## config.mk

```make
export PLATFORM = asap7
export DESIGN_NAME = ddr4_ca_lane_delay_ctrl
export DESIGN_NICKNAME = d
export VERILOG_FILES = /design/src/rtl/ddr4_phy_pkg.sv /design/src/rtl/ddr4_ca_pipe.sv /design/src/rtl/ddr4_ca_lane_delay_ctrl.sv
export SDC_FILE = /design/constraint.sdc
export NUM_CORES = 1
export LEC_CHECK = 0
export BUFFER_PORTS_ARGS = -buffer_cell BUFx2_ASAP7_75t_R
export CORE_UTILIZATION = 35
export CORNER = BC
export CTS_CLUSTER_SIZE = 40
export DETAILED_ROUTE_END_ITERATION = 16
export GPL_TIMING_DRIVEN = 0
export PLACE_DENSITY_LB_ADDON = 0.2
export SYNTH_ARGS = -nofsm -noshare
export SYNTH_HDL_FRONTEND = slang
export SYNTH_SLANG_ARGS = --single-unit
```

## constraint.sdc

```tcl
# times in ps, capacitances in fF
create_clock -name i_fab_clk -period 415 [get_ports i_fab_clk]
set_clock_uncertainty 5 [all_clocks]
set_input_delay 62.25 -clock i_fab_clk [delete_from_list [all_inputs] [get_ports i_fab_clk]]
set_output_delay 62.25 -clock i_fab_clk [all_outputs]
set_load 2 [all_outputs]
```

## src/rtl/ddr4_phy_pkg.sv

```systemverilog
// Shared definitions for the DDR4 command/address PHY lane logic:
// the tap-control FSM state encoding and the serializer word width.
package ddr4_phy_pkg;

    // Width of one 4:1 serializer word per IOD lane.
    localparam int SER_W = 4;

    // Tap-control FSM states.
    typedef enum logic [2:0] {
        ST_IDLE,
        ST_LOAD,
        ST_DIR,
        ST_STEP,
        ST_SETTLE,
        ST_FIN,
        ST_ABORT
    } ca_state_e;

endpackage

```

## src/rtl/ddr4_ca_pipe.sv

```systemverilog
// Fixed-latency register chain for the TX/OE serializer words.
// Output equals input delayed by exactly DEPTH clock cycles.
module ddr4_ca_pipe #(
    parameter int WIDTH = 32,
    parameter int DEPTH = 2
) (
    input  logic             i_clk,
    input  logic             i_rst_n,
    input  logic [WIDTH-1:0] i_data,
    output logic [WIDTH-1:0] o_data
);

    logic [WIDTH-1:0] r_stage [DEPTH];

    // Shift the word one stage per cycle.
    always_ff @(posedge i_clk or negedge i_rst_n) begin
        if (!i_rst_n) begin
            // NOTE: this array is a short flop chain, not a RAM, so every
            // stage is reset to keep the IODs quiet until real data arrives.
            for (int i = 0; i < DEPTH; i++) begin
                r_stage[i] <= '0;
            end
        end else begin
            // NOTE: non-blocking assignments make every stage sample the
            // previous stage's old value, giving a true shift register.
            r_stage[0] <= i_data;
            for (int i = 1; i < DEPTH; i++) begin
                r_stage[i] <= r_stage[i-1];
            end
        end
    end

    assign o_data = r_stage[DEPTH-1];

endmodule

```

## src/rtl/ddr4_ca_lane_delay_ctrl.sv

```systemverilog
// DDR4 command/address lane delay controller. Walks one IOD delay line at
// a time to a requested tap with single MOVE pulses separated by a settle
// window, tracks the tap per lane, and flags range errors from the IOD.
// TX/OE serializer words pass through a fixed-latency pipeline untouched.
module ddr4_ca_lane_delay_ctrl
    import ddr4_phy_pkg::*;
#(
    parameter int NUM_LANES  = 8,
    parameter int TAP_W      = 8,
    parameter int SETTLE_CYC = 4,
    parameter int PIPE_DEPTH = 2
) (
    input  logic                                             i_fab_clk,
    input  logic                                             i_arst_n,
    input  logic                                             i_req_valid,
    output logic                                             o_req_ready,
    input  logic [$clog2(NUM_LANES > 1 ? NUM_LANES : 2)-1:0] i_req_lane,
    input  logic [TAP_W-1:0]                                 i_req_tap,
    input  logic                                             i_req_load,
    output logic                                             o_done,
    output logic                                             o_err_oor,
    output logic [$clog2(NUM_LANES > 1 ? NUM_LANES : 2)-1:0] o_err_lane,
    input  logic                                             i_err_clr,
    output logic [NUM_LANES*TAP_W-1:0]                       o_cur_tap,
    output logic [NUM_LANES-1:0]                             o_delay_line_move,
    output logic [NUM_LANES-1:0]                             o_delay_line_direction,
    output logic [NUM_LANES-1:0]                             o_delay_line_load,
    input  logic [NUM_LANES-1:0]                             i_delay_line_out_of_range,
    input  logic [NUM_LANES*SER_W-1:0]                       i_tx_data_in,
    input  logic [NUM_LANES*SER_W-1:0]                       i_oe_data_in,
    output logic [NUM_LANES*SER_W-1:0]                       o_tx_data_out,
    output logic [NUM_LANES*SER_W-1:0]                       o_oe_data_out
);

    localparam int LANE_W = $clog2(NUM_LANES > 1 ? NUM_LANES : 2);
    localparam int WORD_W = NUM_LANES * SER_W;

    ca_state_e            r_state;
    logic                 r_req_ready;
    logic                 r_done;
    logic                 r_err_oor;
    logic [LANE_W-1:0]    r_err_lane;
    logic [LANE_W-1:0]    r_lane;
    logic [TAP_W-1:0]     r_target;
    logic [7:0]           r_settle_cnt;
    logic [TAP_W-1:0]     r_cur_tap [NUM_LANES];
    logic [NUM_LANES-1:0] r_move;
    logic [NUM_LANES-1:0] r_dir;
    logic [NUM_LANES-1:0] r_load;

    logic [NUM_LANES-1:0] w_lane_sel;
    logic [NUM_LANES-1:0] w_req_sel;
    logic [TAP_W-1:0]     w_cur;
    logic                 w_step_up;
    logic                 w_blocked;

    assign w_lane_sel = NUM_LANES'(1) << r_lane;
    assign w_req_sel  = NUM_LANES'(1) << i_req_lane;
    assign w_cur      = r_cur_tap[r_lane];
    assign w_step_up  = (r_target > w_cur);
    // A step that would wrap the tracked tap is refused and ends as an abort.
    assign w_blocked  = w_step_up ? (&w_cur) : (w_cur == '0);

    // Tap-control FSM with registered handshake, strobe and error outputs.
    always_ff @(posedge i_fab_clk or negedge i_arst_n) begin
        if (!i_arst_n) begin
            r_state      <= ST_IDLE;
            r_req_ready  <= 1'b0;
            r_done       <= 1'b0;
            r_err_oor    <= 1'b0;
            r_err_lane   <= '0;
            r_lane       <= '0;
            r_target     <= '0;
            r_settle_cnt <= '0;
            r_move       <= '0;
            r_dir        <= '0;
            r_load       <= '0;
            for (int i = 0; i < NUM_LANES; i++) begin
                r_cur_tap[i] <= '0;
            end
        end else begin
            r_move <= '0;
            r_load <= '0;
            r_done <= 1'b0;
            // A clear is overridden by an abort in the same cycle (later write wins).
            if (i_err_clr) begin
                r_err_oor  <= 1'b0;
                r_err_lane <= '0;
            end
            case (r_state)
                ST_IDLE: begin
                    r_req_ready <= 1'b1;
                    if (i_req_valid && r_req_ready) begin
                        r_req_ready <= 1'b0;
                        r_lane      <= i_req_lane;
                        r_target    <= i_req_tap;
                        if (i_req_load) begin
                            r_load                <= w_req_sel;
                            r_cur_tap[i_req_lane] <= '0;
                            r_state               <= ST_LOAD;
                        end else begin
                            r_state <= ST_DIR;
                        end
                    end
                end
                ST_LOAD: begin
                    r_settle_cnt <= 8'(SETTLE_CYC - 1);
                    r_state      <= ST_SETTLE;
                end
                ST_DIR: begin
                    if (w_cur == r_target) begin
                        r_state <= ST_FIN;
                    end else if (w_blocked) begin
                        r_state <= ST_ABORT;
                    end else begin
                        r_dir[r_lane]     <= w_step_up;
                        r_move            <= w_lane_sel;
                        r_cur_tap[r_lane] <= w_step_up ? w_cur + TAP_W'(1) : w_cur - TAP_W'(1);
                        r_state           <= ST_STEP;
                    end
                end
                ST_STEP: begin
                    r_settle_cnt <= 8'(SETTLE_CYC - 1);
                    r_state      <= ST_SETTLE;
                end
                ST_SETTLE: begin
                    if (r_settle_cnt == '0) begin
                        r_state <= i_delay_line_out_of_range[r_lane] ? ST_ABORT : ST_DIR;
                    end else begin
                        r_settle_cnt <= r_settle_cnt - 8'd1;
                    end
                end
                ST_FIN: begin
                    r_done      <= 1'b1;
                    r_req_ready <= 1'b1;
                    r_state     <= ST_IDLE;
                end
                ST_ABORT: begin
                    r_err_oor   <= 1'b1;
                    r_err_lane  <= r_lane;
                    r_done      <= 1'b1;
                    r_req_ready <= 1'b1;
                    r_state     <= ST_IDLE;
                end
                default: begin
                    r_state <= ST_IDLE;
                end
            endcase
        end
    end

    // Flatten the per-lane tap array, lane 0 in the LSBs.
    always_comb begin
        // NOTE: default first so no path leaves the output unassigned,
        // which would otherwise infer a latch.
        o_cur_tap = '0;
        for (int i = 0; i < NUM_LANES; i++) begin
            o_cur_tap[i*TAP_W +: TAP_W] = r_cur_tap[i];
        end
    end

    assign o_req_ready            = r_req_ready;
    assign o_done                 = r_done;
    assign o_err_oor              = r_err_oor;
    assign o_err_lane             = r_err_lane;
    assign o_delay_line_move      = r_move;
    assign o_delay_line_direction = r_dir;
    assign o_delay_line_load      = r_load;

    logic [2*WORD_W-1:0] w_pipe_out;

    ddr4_ca_pipe #(
        .WIDTH (2 * WORD_W),
        .DEPTH (PIPE_DEPTH)
    ) u_pipe (
        .i_clk   (i_fab_clk),
        .i_rst_n (i_arst_n),
        .i_data  ({i_oe_data_in, i_tx_data_in}),
        .o_data  (w_pipe_out)
    );

    assign o_tx_data_out = w_pipe_out[WORD_W-1:0];
    assign o_oe_data_out = w_pipe_out[2*WORD_W-1:WORD_W];

endmodule

```

## asap7_excerpts/config.mk

```make
# From asap7/config.mk (excerpt)
# A value set with ?= is a default, which the design's own settings replace.
export DONT_USE_CELLS          = *x1p*_ASAP7* *xp*_ASAP7*
export DONT_USE_CELLS          += SDF* ICG*
export IO_PLACER_H             ?= M4
export IO_PLACER_V             ?= M5
export MIN_ROUTING_LAYER       ?= M2
export MIN_CLK_ROUTING_LAYER   ?= M4
export MAX_ROUTING_LAYER       ?= M7
```

## asap7_excerpts/tech.lef

```lef
# From asap7/lef/asap7_tech_1x_201209.lef (excerpt)
LAYER M1
  TYPE ROUTING ;
  DIRECTION VERTICAL ;
  PITCH 0.036 ;
  WIDTH 0.018 ;
END M1
LAYER M2
  TYPE ROUTING ;
  DIRECTION HORIZONTAL ;
  WIDTH 0.018 ;
  PITCH 0.045 0.036 ;
END M2
LAYER M3
  TYPE ROUTING ;
  DIRECTION VERTICAL ;
  PITCH 0.036 ;
  WIDTH 0.018 ;
END M3
LAYER M4
  TYPE ROUTING ;
  DIRECTION HORIZONTAL ;
  PITCH 0.048 ;
  WIDTH 0.024 ;
END M4
LAYER M5
  TYPE ROUTING ;
  DIRECTION VERTICAL ;
  PITCH 0.048 ;
  WIDTH 0.024 ;
END M5
LAYER M6
  TYPE ROUTING ;
  DIRECTION HORIZONTAL ;
  PITCH 0.064 ;
  WIDTH 0.032 ;
END M6
LAYER M7
  TYPE ROUTING ;
  DIRECTION VERTICAL ;
  PITCH 0.064 ;
  WIDTH 0.032 ;
  TYPE ROUTING ;
  DIRECTION VERTICAL ;
END M7
# From asap7/lef/asap7sc7p5t_28_R_1x_220121a.lef (excerpt)
SITE asap7sc7p5t
  CLASS CORE ;
  SIZE 0.054 BY 0.270 ;
END asap7sc7p5t
```

## asap7_excerpts/setRC.tcl

```tcl
# From asap7/setRC.tcl (excerpt)
# Resistance in kohm and capacitance in fF, per um of wire. Final timing uses extracted values instead.
set_layer_rc -layer M2 -resistance 4.62311E-02 -capacitance 1.84542E-01
set_layer_rc -layer M3 -resistance 3.63251E-02 -capacitance 1.53955E-01
set_layer_rc -layer M4 -resistance 2.03083E-02 -capacitance 1.89434E-01
set_layer_rc -layer M5 -resistance 1.93005E-02 -capacitance 1.71593E-01
set_layer_rc -layer M6 -resistance 1.18619E-02 -capacitance 1.76146E-01
set_layer_rc -layer M7 -resistance 1.25311E-02 -capacitance 1.47030E-01
set_wire_rc -signal -resistance 3.23151E-02 -capacitance 1.73323E-01
set_wire_rc -clock -resistance 5.13971E-02 -capacitance 1.44549E-01
```

## asap7_excerpts/cells.lib

```liberty
/* Excerpt of the cell library that the flow read, with its values unchanged. It holds, for a
   selection of cell families, the type with the most instances after synthesis. Some cells of the
   worst setup path after layout are included. Delay tables are given for some arcs of that path,
   cut to the rows and columns near its slews and loads. Where several tables fit an arc's edges,
   the slowest sets its delay; tables that set no delay on this path are left out. All files have
   the units and conditions of the first. Everything else is left out. */
/* asap7/lib/NLDM/asap7sc7p5t_AO_RVT_FF_nldm_211120.lib.gz */
library (asap7sc7p5t_AO_RVT_FF_nldm_211120) {
  delay_model : table_lookup;
  capacitive_load_unit (1,ff);
  leakage_power_unit : "1pW";
  time_unit : "1ps";
  voltage_unit : "1V";
  input_threshold_pct_fall : 50;
  input_threshold_pct_rise : 50;
  nom_temperature : 0;
  nom_voltage : 0.77;
  output_threshold_pct_fall : 50;
  output_threshold_pct_rise : 50;
  slew_lower_threshold_pct_fall : 10;
  slew_lower_threshold_pct_rise : 10;
  slew_upper_threshold_pct_fall : 90;
  slew_upper_threshold_pct_rise : 90;
  operating_conditions (PVT_0P77V_0C) {
    process : 1;
    temperature : 0;
    voltage : 0.77;
  }
  lu_table_template (delay_template_7x7_x1) {
    variable_1 : input_net_transition;
    variable_2 : total_output_net_capacitance;
  }
  cell (AO222x2_ASAP7_75t_R) {
    area : 0.17496;
    pin (Y) {
      direction : output;
      function : "(A1 * A2) + (B1 * B2) + (C1 * C2)";
      timing () {
        related_pin : "A2";
        timing_sense : positive_unate;
        timing_type : combinational;
        when : "(A1 * B1 * !B2 * C1 * !C2)";
        cell_fall (delay_template_7x7_x1) {
          index_1 ("5, 10, 20, 40");
          index_2 ("1.44, 2.88, 5.76, 11.52");
          values ( \
            "31.2587, 34.398, 39.3814, 47.5683", \
            "32.3345, 35.4821, 40.4612, 48.6222", \
            "34.1767, 37.3149, 42.3133, 50.4894", \
            "37.5202, 40.6737, 45.655, 53.8626" \
          );
        }
      }
    }
    pin (A1) {
      direction : input;
      capacitance : 0.612009;
    }
    pin (A2) {
      direction : input;
      capacitance : 0.577875;
    }
    pin (B1) {
      direction : input;
      capacitance : 0.608173;
    }
    pin (B2) {
      direction : input;
      capacitance : 0.561761;
    }
    pin (C1) {
      direction : input;
      capacitance : 0.652363;
    }
    pin (C2) {
      direction : input;
      capacitance : 0.609353;
    }
  }
}
/* asap7/lib/NLDM/asap7sc7p5t_INVBUF_RVT_FF_nldm_220122.lib.gz */
library (asap7sc7p5t_INVBUF_RVT_FF_nldm_211120) {
  cell (BUFx2_ASAP7_75t_R) {
    area : 0.0729;
    leakage_power () {
      value : 86.9786;
    }
    pin (Y) {
      direction : output;
      function : "A";
    }
    pin (A) {
      direction : input;
      capacitance : 0.577042;
    }
  }
  cell (INVx1_ASAP7_75t_R) {
    area : 0.04374;
    leakage_power () {
      value : 32.6162;
    }
    pin (Y) {
      direction : output;
      function : "!A";
    }
    pin (A) {
      direction : input;
      capacitance : 0.683716;
    }
  }
}
/* asap7/lib/NLDM/asap7sc7p5t_OA_RVT_FF_nldm_211120.lib.gz */
library (asap7sc7p5t_OA_RVT_FF_nldm_211120) {
  lu_table_template (delay_template_7x7_x1) {
    variable_1 : input_net_transition;
    variable_2 : total_output_net_capacitance;
  }
  cell (OA33x2_ASAP7_75t_R) {
    area : 0.1458;
    pin (Y) {
      direction : output;
      function : "(A1 * B1) + (A1 * B2) + (A1 * B3) + (A2 * B1) + (A2 * B2) + (A2 * B3) + (A3 * B1) + (A3 * B2) + (A3 * B3)";
      timing () {
        related_pin : "A2";
        timing_sense : positive_unate;
        timing_type : combinational;
        when : "(!A1 * !A3 * B1 * B2 * B3)";
        cell_fall (delay_template_7x7_x1) {
          index_1 ("5, 10, 20");
          index_2 ("1.44, 2.88, 5.76");
          values ( \
            "29.0203, 32.0707, 36.9155", \
            "30.1367, 33.178, 38.0247", \
            "32.372, 35.4243, 40.2847" \
          );
        }
      }
    }
    pin (A1) {
      direction : input;
      capacitance : 0.578531;
    }
    pin (A2) {
      direction : input;
      capacitance : 0.549407;
    }
    pin (A3) {
      direction : input;
      capacitance : 0.613542;
    }
    pin (B1) {
      direction : input;
      capacitance : 0.612837;
    }
    pin (B2) {
      direction : input;
      capacitance : 0.593412;
    }
    pin (B3) {
      direction : input;
      capacitance : 0.648884;
    }
  }
}
/* asap7/lib/NLDM/asap7sc7p5t_SIMPLE_RVT_FF_nldm_211120.lib.gz */
library (asap7sc7p5t_SIMPLE_RVT_FF_nldm_250407) {
  lu_table_template (delay_template_7x7) {
    variable_1 : input_net_transition;
    variable_2 : total_output_net_capacitance;
  }
  cell (AND2x2_ASAP7_75t_R) {
    area : 0.08748;
    cell_leakage_power : 91.3895;
    leakage_power () {
      value : 91.3895;
    }
    pin (Y) {
      direction : output;
      function : "(A * B)";
    }
    pin (A) {
      direction : input;
      capacitance : 0.565527;
    }
    pin (B) {
      direction : input;
      capacitance : 0.577011;
    }
  }
  cell (AND3x4_ASAP7_75t_R) {
    area : 0.20412;
    pin (Y) {
      direction : output;
      function : "(A * B * C)";
      timing () {
        related_pin : "C";
        timing_sense : positive_unate;
        timing_type : combinational;
        cell_fall (delay_template_7x7) {
          index_1 ("5, 10, 20, 40");
          index_2 ("2.88, 5.76");
          values ( \
            "20.0899, 22.6308", \
            "21.7647, 24.2998", \
            "25.2036, 27.7414", \
            "31.6139, 34.1864" \
          );
        }
      }
    }
    pin (A) {
      direction : input;
      capacitance : 1.08526;
    }
    pin (B) {
      direction : input;
      capacitance : 1.04071;
    }
    pin (C) {
      direction : input;
      capacitance : 1.07619;
    }
  }
  cell (FAx1_ASAP7_75t_R) {
    area : 0.20412;
    pin (CON) {
      direction : output;
      function : "(!A * !B) + (!A * !CI) + (!B * !CI)";
      timing () {
        related_pin : "A";
        timing_sense : negative_unate;
        timing_type : combinational;
        when : "(B * !CI)";
        cell_rise (delay_template_7x7) {
          index_1 ("5, 10");
          index_2 ("1.44, 2.88");
          values ( \
            "17.826, 25.3027", \
            "19.193, 26.6919" \
          );
        }
      }
    }
    pin (SN) {
      direction : output;
      function : "(A * B * !CI) + (A * !B * CI) + (!A * B * CI) + (!A * !B * !CI)";
    }
    pin (A) {
      direction : input;
      capacitance : 2.04328;
    }
    pin (B) {
      direction : input;
      capacitance : 2.24198;
    }
    pin (CI) {
      direction : input;
      capacitance : 1.65129;
    }
  }
  cell (OR4x1_ASAP7_75t_R) {
    area : 0.10206;
    pin (Y) {
      direction : output;
      function : "(A) + (B) + (C) + (D)";
      timing () {
        related_pin : "D";
        timing_sense : positive_unate;
        timing_type : combinational;
        cell_fall (delay_template_7x7) {
          index_1 ("5, 10, 20, 40");
          index_2 ("0.72, 1.44, 2.88");
          values ( \
            "25.4774, 28.3551, 33.0621", \
            "26.2724, 29.148, 33.85", \
            "27.7786, 30.6621, 35.3639", \
            "30.1552, 33.0999, 37.8695" \
          );
        }
      }
    }
    pin (A) {
      direction : input;
      capacitance : 0.65693;
    }
    pin (B) {
      direction : input;
      capacitance : 0.613645;
    }
    pin (C) {
      direction : input;
      capacitance : 0.612334;
    }
    pin (D) {
      direction : input;
      capacitance : 0.630443;
    }
  }
}
/* asap7/lib/NLDM/asap7sc7p5t_SEQ_RVT_FF_nldm_220123.lib */
library (asap7sc7p5t_SEQ_RVT_FF_nldm_220123) {
  cell (DFFASRHQNx1_ASAP7_75t_R) {
    area : 0.37908;
    leakage_power () {
      value : 190.671;
    }
    pin (QN) {
      direction : output;
      function : "IQN";
    }
    pin (CLK) {
      direction : input;
      capacitance : 0.503152;
    }
    pin (D) {
      direction : input;
      capacitance : 0.623429;
    }
    pin (RESETN) {
      direction : input;
      capacitance : 0.802909;
    }
    pin (SETN) {
      direction : input;
      capacitance : 1.16446;
    }
    ff (IQN,IQNN) {
      clear : "!SETN";
      clocked_on : "CLK";
      next_state : "!D";
      preset : "!RESETN";
    }
  }
}
```

== Yosys cells after proc, flatten, opt, wreduce, memory -nomap -nowiden ==
Cells that the tools add are included.
Storage, ports and cells
  register bits: 244
  logic and storage cells: 113
  output and inout bits: 158
  input port bits: 88
Operators by class
  shifts and indexed selects: 2
  add/subtract/negate cells: 3
  magnitude comparators: 7
  bitwise logic cells: 6
  muxes and demuxes: 42
  equality and inequality tests: 13
  reductions and logical operators: 19
Operator list (number)
  64-bit 2-to-1 mux: 4
  64-bit one-hot mux with 2 select lines: 1
  8-bit 2-to-1 mux: 12
  64-bit AND: 1
  64-bit bitwise mux: 1
  64-bit NOT: 1
  8-bit demux with 3-bit select: 2
  8-bit binary-select mux with 3-bit select: 1
  3-bit 2-to-1 mux: 7
  8-bit logical NOT: 2
  8-bit one-hot mux with 2 select lines: 1
  1-bit by 3-bit << shifter with 8-bit output (first input constant): 2
  8-bit by 1-bit subtractor with 8-bit output (second input constant): 2
  2-bit inequality test (second input constant): 6
  3-bit one-hot mux with 4 select lines: 1
  3-bit equality test (second input constant): 3
  8-bit by 1-bit adder with 8-bit output (second input constant): 1
  8-bit bitwise mux: 1
  8-bit equality test: 1
  4-bit >= comparator (second input constant): 2
  8-bit greater-than comparator: 1
  4-bit by 1-bit < comparator with 1-bit output (second input constant): 2
  3-bit NOT with 4-bit output: 2
  8-bit AND reduction: 1
  other kinds (17): 34

== Logic depth before layout (Yosys ltp) ==
  depth after elaboration: 10
  mapped depth: 18
  mapped depth without buffers: 13

== Cells and area by module ==
Synthesis repeated with hierarchy kept, for this count alone.
Second synthesis, totals
  cell total of the unflattened synthesis: 995
  area, all modules: 159.607 um2
By module, submodules not included
  ddr4_ca_lane_delay_ctrl: instances 1, seq. area each 43.973 um2, area an instance 97.044 um2, cells an instance 674
  ddr4_ca_pipe: instances 1, seq. area each 48.522 um2, area an instance 62.563 um2, cells an instance 321

== Worst setup path before layout ==
Ideal clock, no wire load.
  kind: flip-flop to flip-flop
  from: reg r_lane[1]
  to: reg r_cur_tap, in the netlist o_cur_tap[6]
  required time: 394.5 ps
  path slack: -32.1 ps
  stages on the path, launching flop included: 18
  path buffers: 4
  arrival time: 426.5 ps
  setup time: 15.5 ps
  clock period less this slack: 447.1 ps
  cell sequence: DFFASRHQNx1 -> BUFx6f -> BUFx6f -> NOR2x2 -> AND2x4 -> AOI221x1 -> AO33x2 -> OR4x1 -> OR4x1 -> BUFx6f -> AO31x2 -> BUFx6f -> FAx1 -> AND5x1 -> INVx1 -> OA33x2 -> XOR2x2 -> OAI22x1
On the way
  word-level cells in the longest chain between the ends: 10
  elaborated cells between the ends (all ways): 24
  those cells by class: add/sub (2); order compare (3); eq/ne (3); mux (11); bitwise (1); reduce/logical (4)
Ends and longest elaborated chain
  from (decl): line ddr4_ca_lane_delay_ctrl.sv:43  | logic [LANE_W-1:0] r_lane;
  from (signal assigned): line ddr4_ca_lane_delay_ctrl.sv:95  | r_lane <= i_req_lane;
  3-bit NOT with 4-bit output (not written as such) *: line ddr4_ca_lane_delay_ctrl.sv:59  | assign w_cur = r_cur_tap[r_lane];
  8-bit binary-select mux with 3-bit select *: line ddr4_ca_lane_delay_ctrl.sv:59
  8-bit 2-to-1 mux (not written as such) * (2 in series): line ddr4_ca_lane_delay_ctrl.sv:59
  8-bit greater-than comparator *: line ddr4_ca_lane_delay_ctrl.sv:60  | assign w_step_up = (r_target > w_cur);
  via w_step_up: line ddr4_ca_lane_delay_ctrl.sv:54  | logic w_step_up;
  8-bit 2-to-1 mux: line ddr4_ca_lane_delay_ctrl.sv:118  | r_cur_tap[r_lane] <= w_step_up ? w_cur + TAP_W'(1) : w_cur - TAP_W'(1);
  64-bit bitwise mux: line ddr4_ca_lane_delay_ctrl.sv:118
  64-bit 2-to-1 mux: line ddr4_ca_lane_delay_ctrl.sv:113  | end else if (w_blocked) begin
  64-bit 2-to-1 mux: line ddr4_ca_lane_delay_ctrl.sv:111  | if (w_cur == r_target) begin
  64-bit one-hot mux with 2 select lines: line ddr4_ca_lane_delay_ctrl.sv:90  | case (r_state)
  to (signal, indexed assignment): line ddr4_ca_lane_delay_ctrl.sv:118
  to (decl): line ddr4_ca_lane_delay_ctrl.sv:46  | logic [TAP_W-1:0] r_cur_tap [NUM_LANES];
The timed path passes the listed nets; every way through them passes the cells marked *. The select of a mux whose other input is x is not followed.
A chain may end at the register's enable or synchronous reset.

== Worst setup path after layout ==
Ends and elaborated chain as after synthesis.

== Cells and area after synthesis, for the excerpt's cell types ==
Instances and area
  INVx1: number 247, area of all instances 10.804 um2
  DFFASRHQNx1: number 244, area of all instances 92.496 um2
  BUFx2: number 89, area of all instances 6.488 um2
  AND2x2: number 56, area of all instances 4.899 um2
  OR4x1: number 10, area of all instances 1.021 um2
  OA33x2: number 2, area of all instances 0.292 um2
  FAx1: number 1, area of all instances 0.204 um2
  AO222x2: number 1, area of all instances 0.175 um2
  types not in the excerpt (35): number 363, area of all instances 39.701 um2
  total: number 1013, area of all instances 156.079 um2

== Slew, load and delay along the final worst setup path ==
With extracted wires. A load is pins plus wire; the timer also models wire resistance, so a delay can differ from the table's value at that load.
Start of the path
  kind: flip-flop to flip-flop
  launch clock arrival: 75.4 ps
Arcs
  DFFASRHQNx1: timing arc CLK->QN, transitions rise->fall, input wire delay 0.0 ps, input slew 12.5 ps, load capacitance 1.36 fF, arc delay 42.2 ps
  BUFx6f: timing arc A->Y, transitions fall->fall, input wire delay 0.1 ps, input slew 18.5 ps, load capacitance 13.10 fF, arc delay 19.4 ps
  BUFx6f: timing arc A->Y, transitions fall->fall, input wire delay 1.5 ps, input slew 17.1 ps, load capacitance 11.81 fF, arc delay 18.4 ps
  AND3x4: timing arc C->Y, transitions fall->fall, input wire delay 1.9 ps, input slew 16.0 ps, load capacitance 5.47 fF, arc delay 25.6 ps
  AO222x2: timing arc A2->Y, transitions fall->fall, input wire delay 1.2 ps, input slew 13.2 ps, load capacitance 3.17 fF, arc delay 36.3 ps
  OA21x2: timing arc A1->Y, transitions fall->fall, input wire delay 0.8 ps, input slew 16.5 ps, load capacitance 1.57 fF, arc delay 19.7 ps
  OR4x1: timing arc D->Y, transitions fall->fall, input wire delay 0.1 ps, input slew 8.5 ps, load capacitance 2.15 fF, arc delay 31.1 ps
  OR4x1: timing arc D->Y, transitions fall->fall, input wire delay 0.4 ps, input slew 17.8 ps, load capacitance 2.42 fF, arc delay 33.4 ps
  AO31x2: timing arc A3->Y, transitions fall->fall, input wire delay 0.3 ps, input slew 19.1 ps, load capacitance 3.72 fF, arc delay 21.3 ps
  BUFx6f: timing arc A->Y, transitions fall->fall, input wire delay 0.5 ps, input slew 13.2 ps, load capacitance 3.31 fF, arc delay 14.5 ps
  FAx1: timing arc A->CON, transitions fall->rise, input wire delay 0.5 ps, input slew 6.6 ps, load capacitance 1.68 fF, arc delay 19.5 ps
  AND5x1: timing arc E->Y, transitions rise->rise, input wire delay 0.1 ps, input slew 41.1 ps, load capacitance 0.71 fF, arc delay 32.5 ps
  INVx1: timing arc A->Y, transitions rise->fall, input wire delay 0.0 ps, input slew 12.4 ps, load capacitance 0.76 fF, arc delay 6.4 ps
  OA33x2: timing arc A2->Y, transitions fall->fall, input wire delay 0.1 ps, input slew 7.2 ps, load capacitance 1.34 fF, arc delay 29.3 ps
  XOR2x2: timing arc A->Y, transitions fall->fall, input wire delay 0.1 ps, input slew 11.6 ps, load capacitance 12.42 fF, arc delay 34.1 ps
  OAI22x1: timing arc B2->Y, transitions fall->rise, input wire delay 1.6 ps, input slew 38.9 ps, load capacitance 0.79 fF, arc delay 17.4 ps
End of the path
  arrival time: 485.8 ps
  required time: 467.5 ps
  path slack: -18.3 ps

==> results.tsv <==
stage	metric	value	unit
outcome	outcome	finished, violations left	
outcome	failed_checks	negative setup slack	
worst_setup_path	ff2ff_setup_slack	-18	ps
worst_setup_path	cp_data_required_time	468	ps
place	dp_hpwl	3090	µm
place	place_congestion	0.580	
layout	fin_nets	1855	
worst_setup_path	arrival	486	ps
route	ant_nets	0	
global_route	track_usage	9.56	%
pwr	p_leak	101	nW
global_route	grt_pass1_wl	6320	µm
die	core_area	438	µm²
pwr	cellPowerDensity	20500	nW/µm²
global_route	gr-total-overflow	0	
clock_network	insertion_delay	76	ps
timing	relSlewSlack	43.7	%
clock_network	clk_pin_slew	12	ps
logic_synthesis	synth_area	156	µm²
logic_synthesis	synthCells	1013	
layout	area_growth	39.3	%
timing	grt_setup_unrepaired	yes	
place	port_buffers	243	
route	routed_via_density	6.20	
worst_setup_path	worst-setup-path-type	flip-flop to flip-flop	
layout	layout-drive-gt1-share	43.0	%
timing	fin_ws	-18.3	ps
route	first_pass_iters	4	
logic_synthesis	ys_types	43	
logic_synthesis	synth-seq-cells	244	
logic_synthesis	synth-xor-area-share	0.822	%
layout	stdcell_count	1942	
layout	fillers	2229	
logic_synthesis	yosys_warnings	1	
worst_setup_path	start_kind	flip-flop	
timing	period_minus_slack	433	ps
global_route	grt_max_degree	80	
clock_network	cts_tree	built	
clock_network	cts_buffers	29	
timing	min_period_over_period	104	%
place	dp_cells	1656	
route	drcViolationCount	0	
logic_synthesis	synth-compound-area-share	13.5	%
timing	holdWs	5.67	ps
clock_network	clock_path_buffers	3	
die	die_w	23.1	µm
worst_setup_path	max_stage_delay	42	ps
logic_synthesis	synth_fa_ha_area_share	0.215	%
worst_setup_path	worstPathMaxFanout	10	
job	max_cap_violations	0	
clock_network	cts_sinks	244	
worst_setup_path	path_common_cell	BUFx6f	
layout	diodes	0	
logic_synthesis	syn_area_per_cell	0.154	µm²
die	start_util	35.6	%
die	io_pins	246	
logic_synthesis	synth_ff_type	DFFASRHQNx1	
timing	finalMaxSlewViolations	0	
logic_synthesis	synth_comb_area_leader	simple AND/OR/NAND/NOR gates	
timing	finalSetupViolations	16	
clock_network	cts-htree-levels	1	
pwr	ir_drop	0.00733	V
clock_network	cts-root-buf	BUFx4	
route	wl_per_cell	2.27	µm
logic_synthesis	ys_seq_area_share	59.3	%
min_path	hold_path.class	input pin to flip-flop	
route	dr_total_vias	12000	
timing	fmax	2310	MHz
global_route	grt_pass1_vias	10900	
die	die_area	534	µm²
logic_synthesis	synth-simple-area-share	14.3	%
place	place_area	190	µm²
die	die_y	23.1	µm
layout	final_area	217	µm²
logic_synthesis	ys_async_sr_fraction	100	%
worst_setup_path	crit_chain	BUFx6f -> BUFx6f -> AND3x4 -> AO222x2 -> OA21x2 -> OR4x1 -> OR4x1 -> AO31x2 -> BUFx6f -> FAx1 -> AND5x1 -> INVx1 -> OA33x2 -> XOR2x2 -> OAI22x1	
timing	timing.final.hold_violations	0	
route	finalWirelength	4400	µm
route	first_iter_violations	345	
worst_setup_path	endpoint_kind	flip-flop	
die	rows	77	
worst_setup_path	slowest_stage	DFFASRHQNx1	
timing	worst_pin_slew	180	ps
path summary, 6_finish.rpt:
| path | depth (start not counted) | endpoint | startpoint |
|---|---|---|---|
| min in group asynchronous | 3 | u_pipe.r_stage[101]$_DFF_PN0_ | i_arst_n |
| max in group asynchronous | 4 | o_delay_line_direction[7]$_DFFE_PN0P_ | i_arst_n |
| worst max register to register | 15 | o_cur_tap[6]$_DFFE_PN0P_ | r_lane[1]$_DFFE_PN0P_ |
| worst min-delay path | 3 | u_pipe.r_stage[104]$_DFF_PN0_ | i_oe_data_in[8] |
| worst max-delay path | 15 | o_cur_tap[6]$_DFFE_PN0P_ | r_lane[1]$_DFFE_PN0P_ |
| worst min register to register | 1 | u_pipe.o_data[0]$_DFF_PN0_ | u_pipe.r_stage[64]$_DFF_PN0_ |
worst max-delay path: cells and delay by family (launching register included):
kind	cells	cell delay (ps)
buffers and inverters	4	59
AND/OR/NAND/NOR	4	123
adder cells (fa/ha/maj)	1	19
flip-flops	1	42
AO/OA/AOI/OAI	5	124
XOR/XNOR	1	34
timing repair:
item                       4_1_cts  5_1_grt
gates cloned                     1        0
setup buffers                   19        9
hold buffers                   159       47
resized for setup               25        5
setup endpoints to repair       32       25
pin swaps                       17       19
hold endpoints to repair        99       48
placed cells by master (no fill, tap or decap), types with 22 or more instances in the layout:
cell / n
AND2x2: 54
AND3x1: 22
AND4x1: 31
AO21x1: 34
AO32x1: 29
BUFx2: 530
BUFx3: 29
BUFx8: 36
DFFASRHQNx1: 244
INVx1: 245
NAND2x1: 40
NOR2x1: 23
OAI22x1: 22
OR3x1: 23
TIEHIx1: 244
state kept, by name, summed over array words and instances (netlist names):
signal,flops
o_delay_line_load,8
o_delay_line_direction,8
o_done,1
o_req_ready,1
o_delay_line_move,8
o_err_lane,3
r_state,3
o_err_oor,1
o_cur_tap,64
r_lane,3
r_settle_cnt,8
u_pipe.o_data,64
u_pipe.r_stage,64
r_target,8
area by class of cell:
type	instances	area [µm²]	area share [%]
tie	244	10.7	4.91
buffer	93	7.87	3.62
timing repair buffer	481	36.4	16.8
inverter	254	11.3	5.18
tap	154	4.49	2.07
multi-input combinational	419	45.7	21.0
clock buffer	46	7.92	3.64
clock inverter	7	0.554	0.255
sequential	244	92.5	42.5
logic make-up (layout without fill, tap and decap cells):
group / Yosys count / after routing
AO/OA/AOI/OAI: 172 / 172
XOR/XNOR: 8 / 8
adder cells (fa/ha/maj): 2 / 2
buffers and inverters: 349 / 881
flip-flops: 244 / 244
other: 1 / 244
AND/OR/NAND/NOR: 237 / 237
cell usage after synthesis, types with 4 or more instances:
master,instances,share of area (%)
AND3x1,25,1.4
AO221x2,8,0.82
OAI22x1,22,2.1
BUFx6f,4,0.37
BUFx2,89,4.2
AOI21x1,8,0.60
DFFASRHQNx1,244,59
AND2x2,56,3.1
INVx1,247,6.9
NOR3x1,5,0.51
OR3x1,24,1.3
OAI21x1,11,0.82
OR2x2,8,0.45
AO21x1,34,1.9
OR4x1,10,0.65
AO32x1,29,2.2
OA211x2,14,1.0
AND4x1,31,2.0
OA21x2,17,1.1
INVx2,7,0.26
AO221x1,16,1.5
XNOR2x2,6,0.62
NAND2x1,42,2.4
NOR2x1,23,1.3
power by group:
| group | switching, W | leakage [nW] | internal [W] |
|---|---|---|---|
| combinational | 0.00142 | 65.4 | 0.00107 |
| clock | 0.000334 | 7.33 | 0.000503 |
| sequential | 0.000140 | 28.0 | 0.000995 |
| total | 0.00189 | 101 | 0.00257 |
per-stage QoR:
| step | setup slack [ps] | util [%] | TNS [ps] | total power [W] |
|---|---|---|---|---|
| 2_1_floorplan | -25.3 | - | -186 | 0.00286 |
| 4_1_cts | -21.1 | 48.6 | -163 | 0.00440 |
| 3_3_place_gp | -65.1 | 43.2 | -1324 | 0.00335 |
| 3_5_place_dp | -67.2 | 43.4 | -1370 | 0.00336 |
| 5_1_grt | -23.7 | 49.7 | -253 | 0.00460 |
| 6_report | -18.3 | 49.7 | -149 | 0.00446 |
layer usage:
metal	GRT usage (%)	vias to the layer above	wire length [µm]
M2	21.3	6648	1560
M1	-	4456	-
M4	3.50	176	512
M7	0	-	0
M6	0	0	0
M5	2.33	0	166
M3	19.7	768	2160
Power figures use the tool's default switching activity.
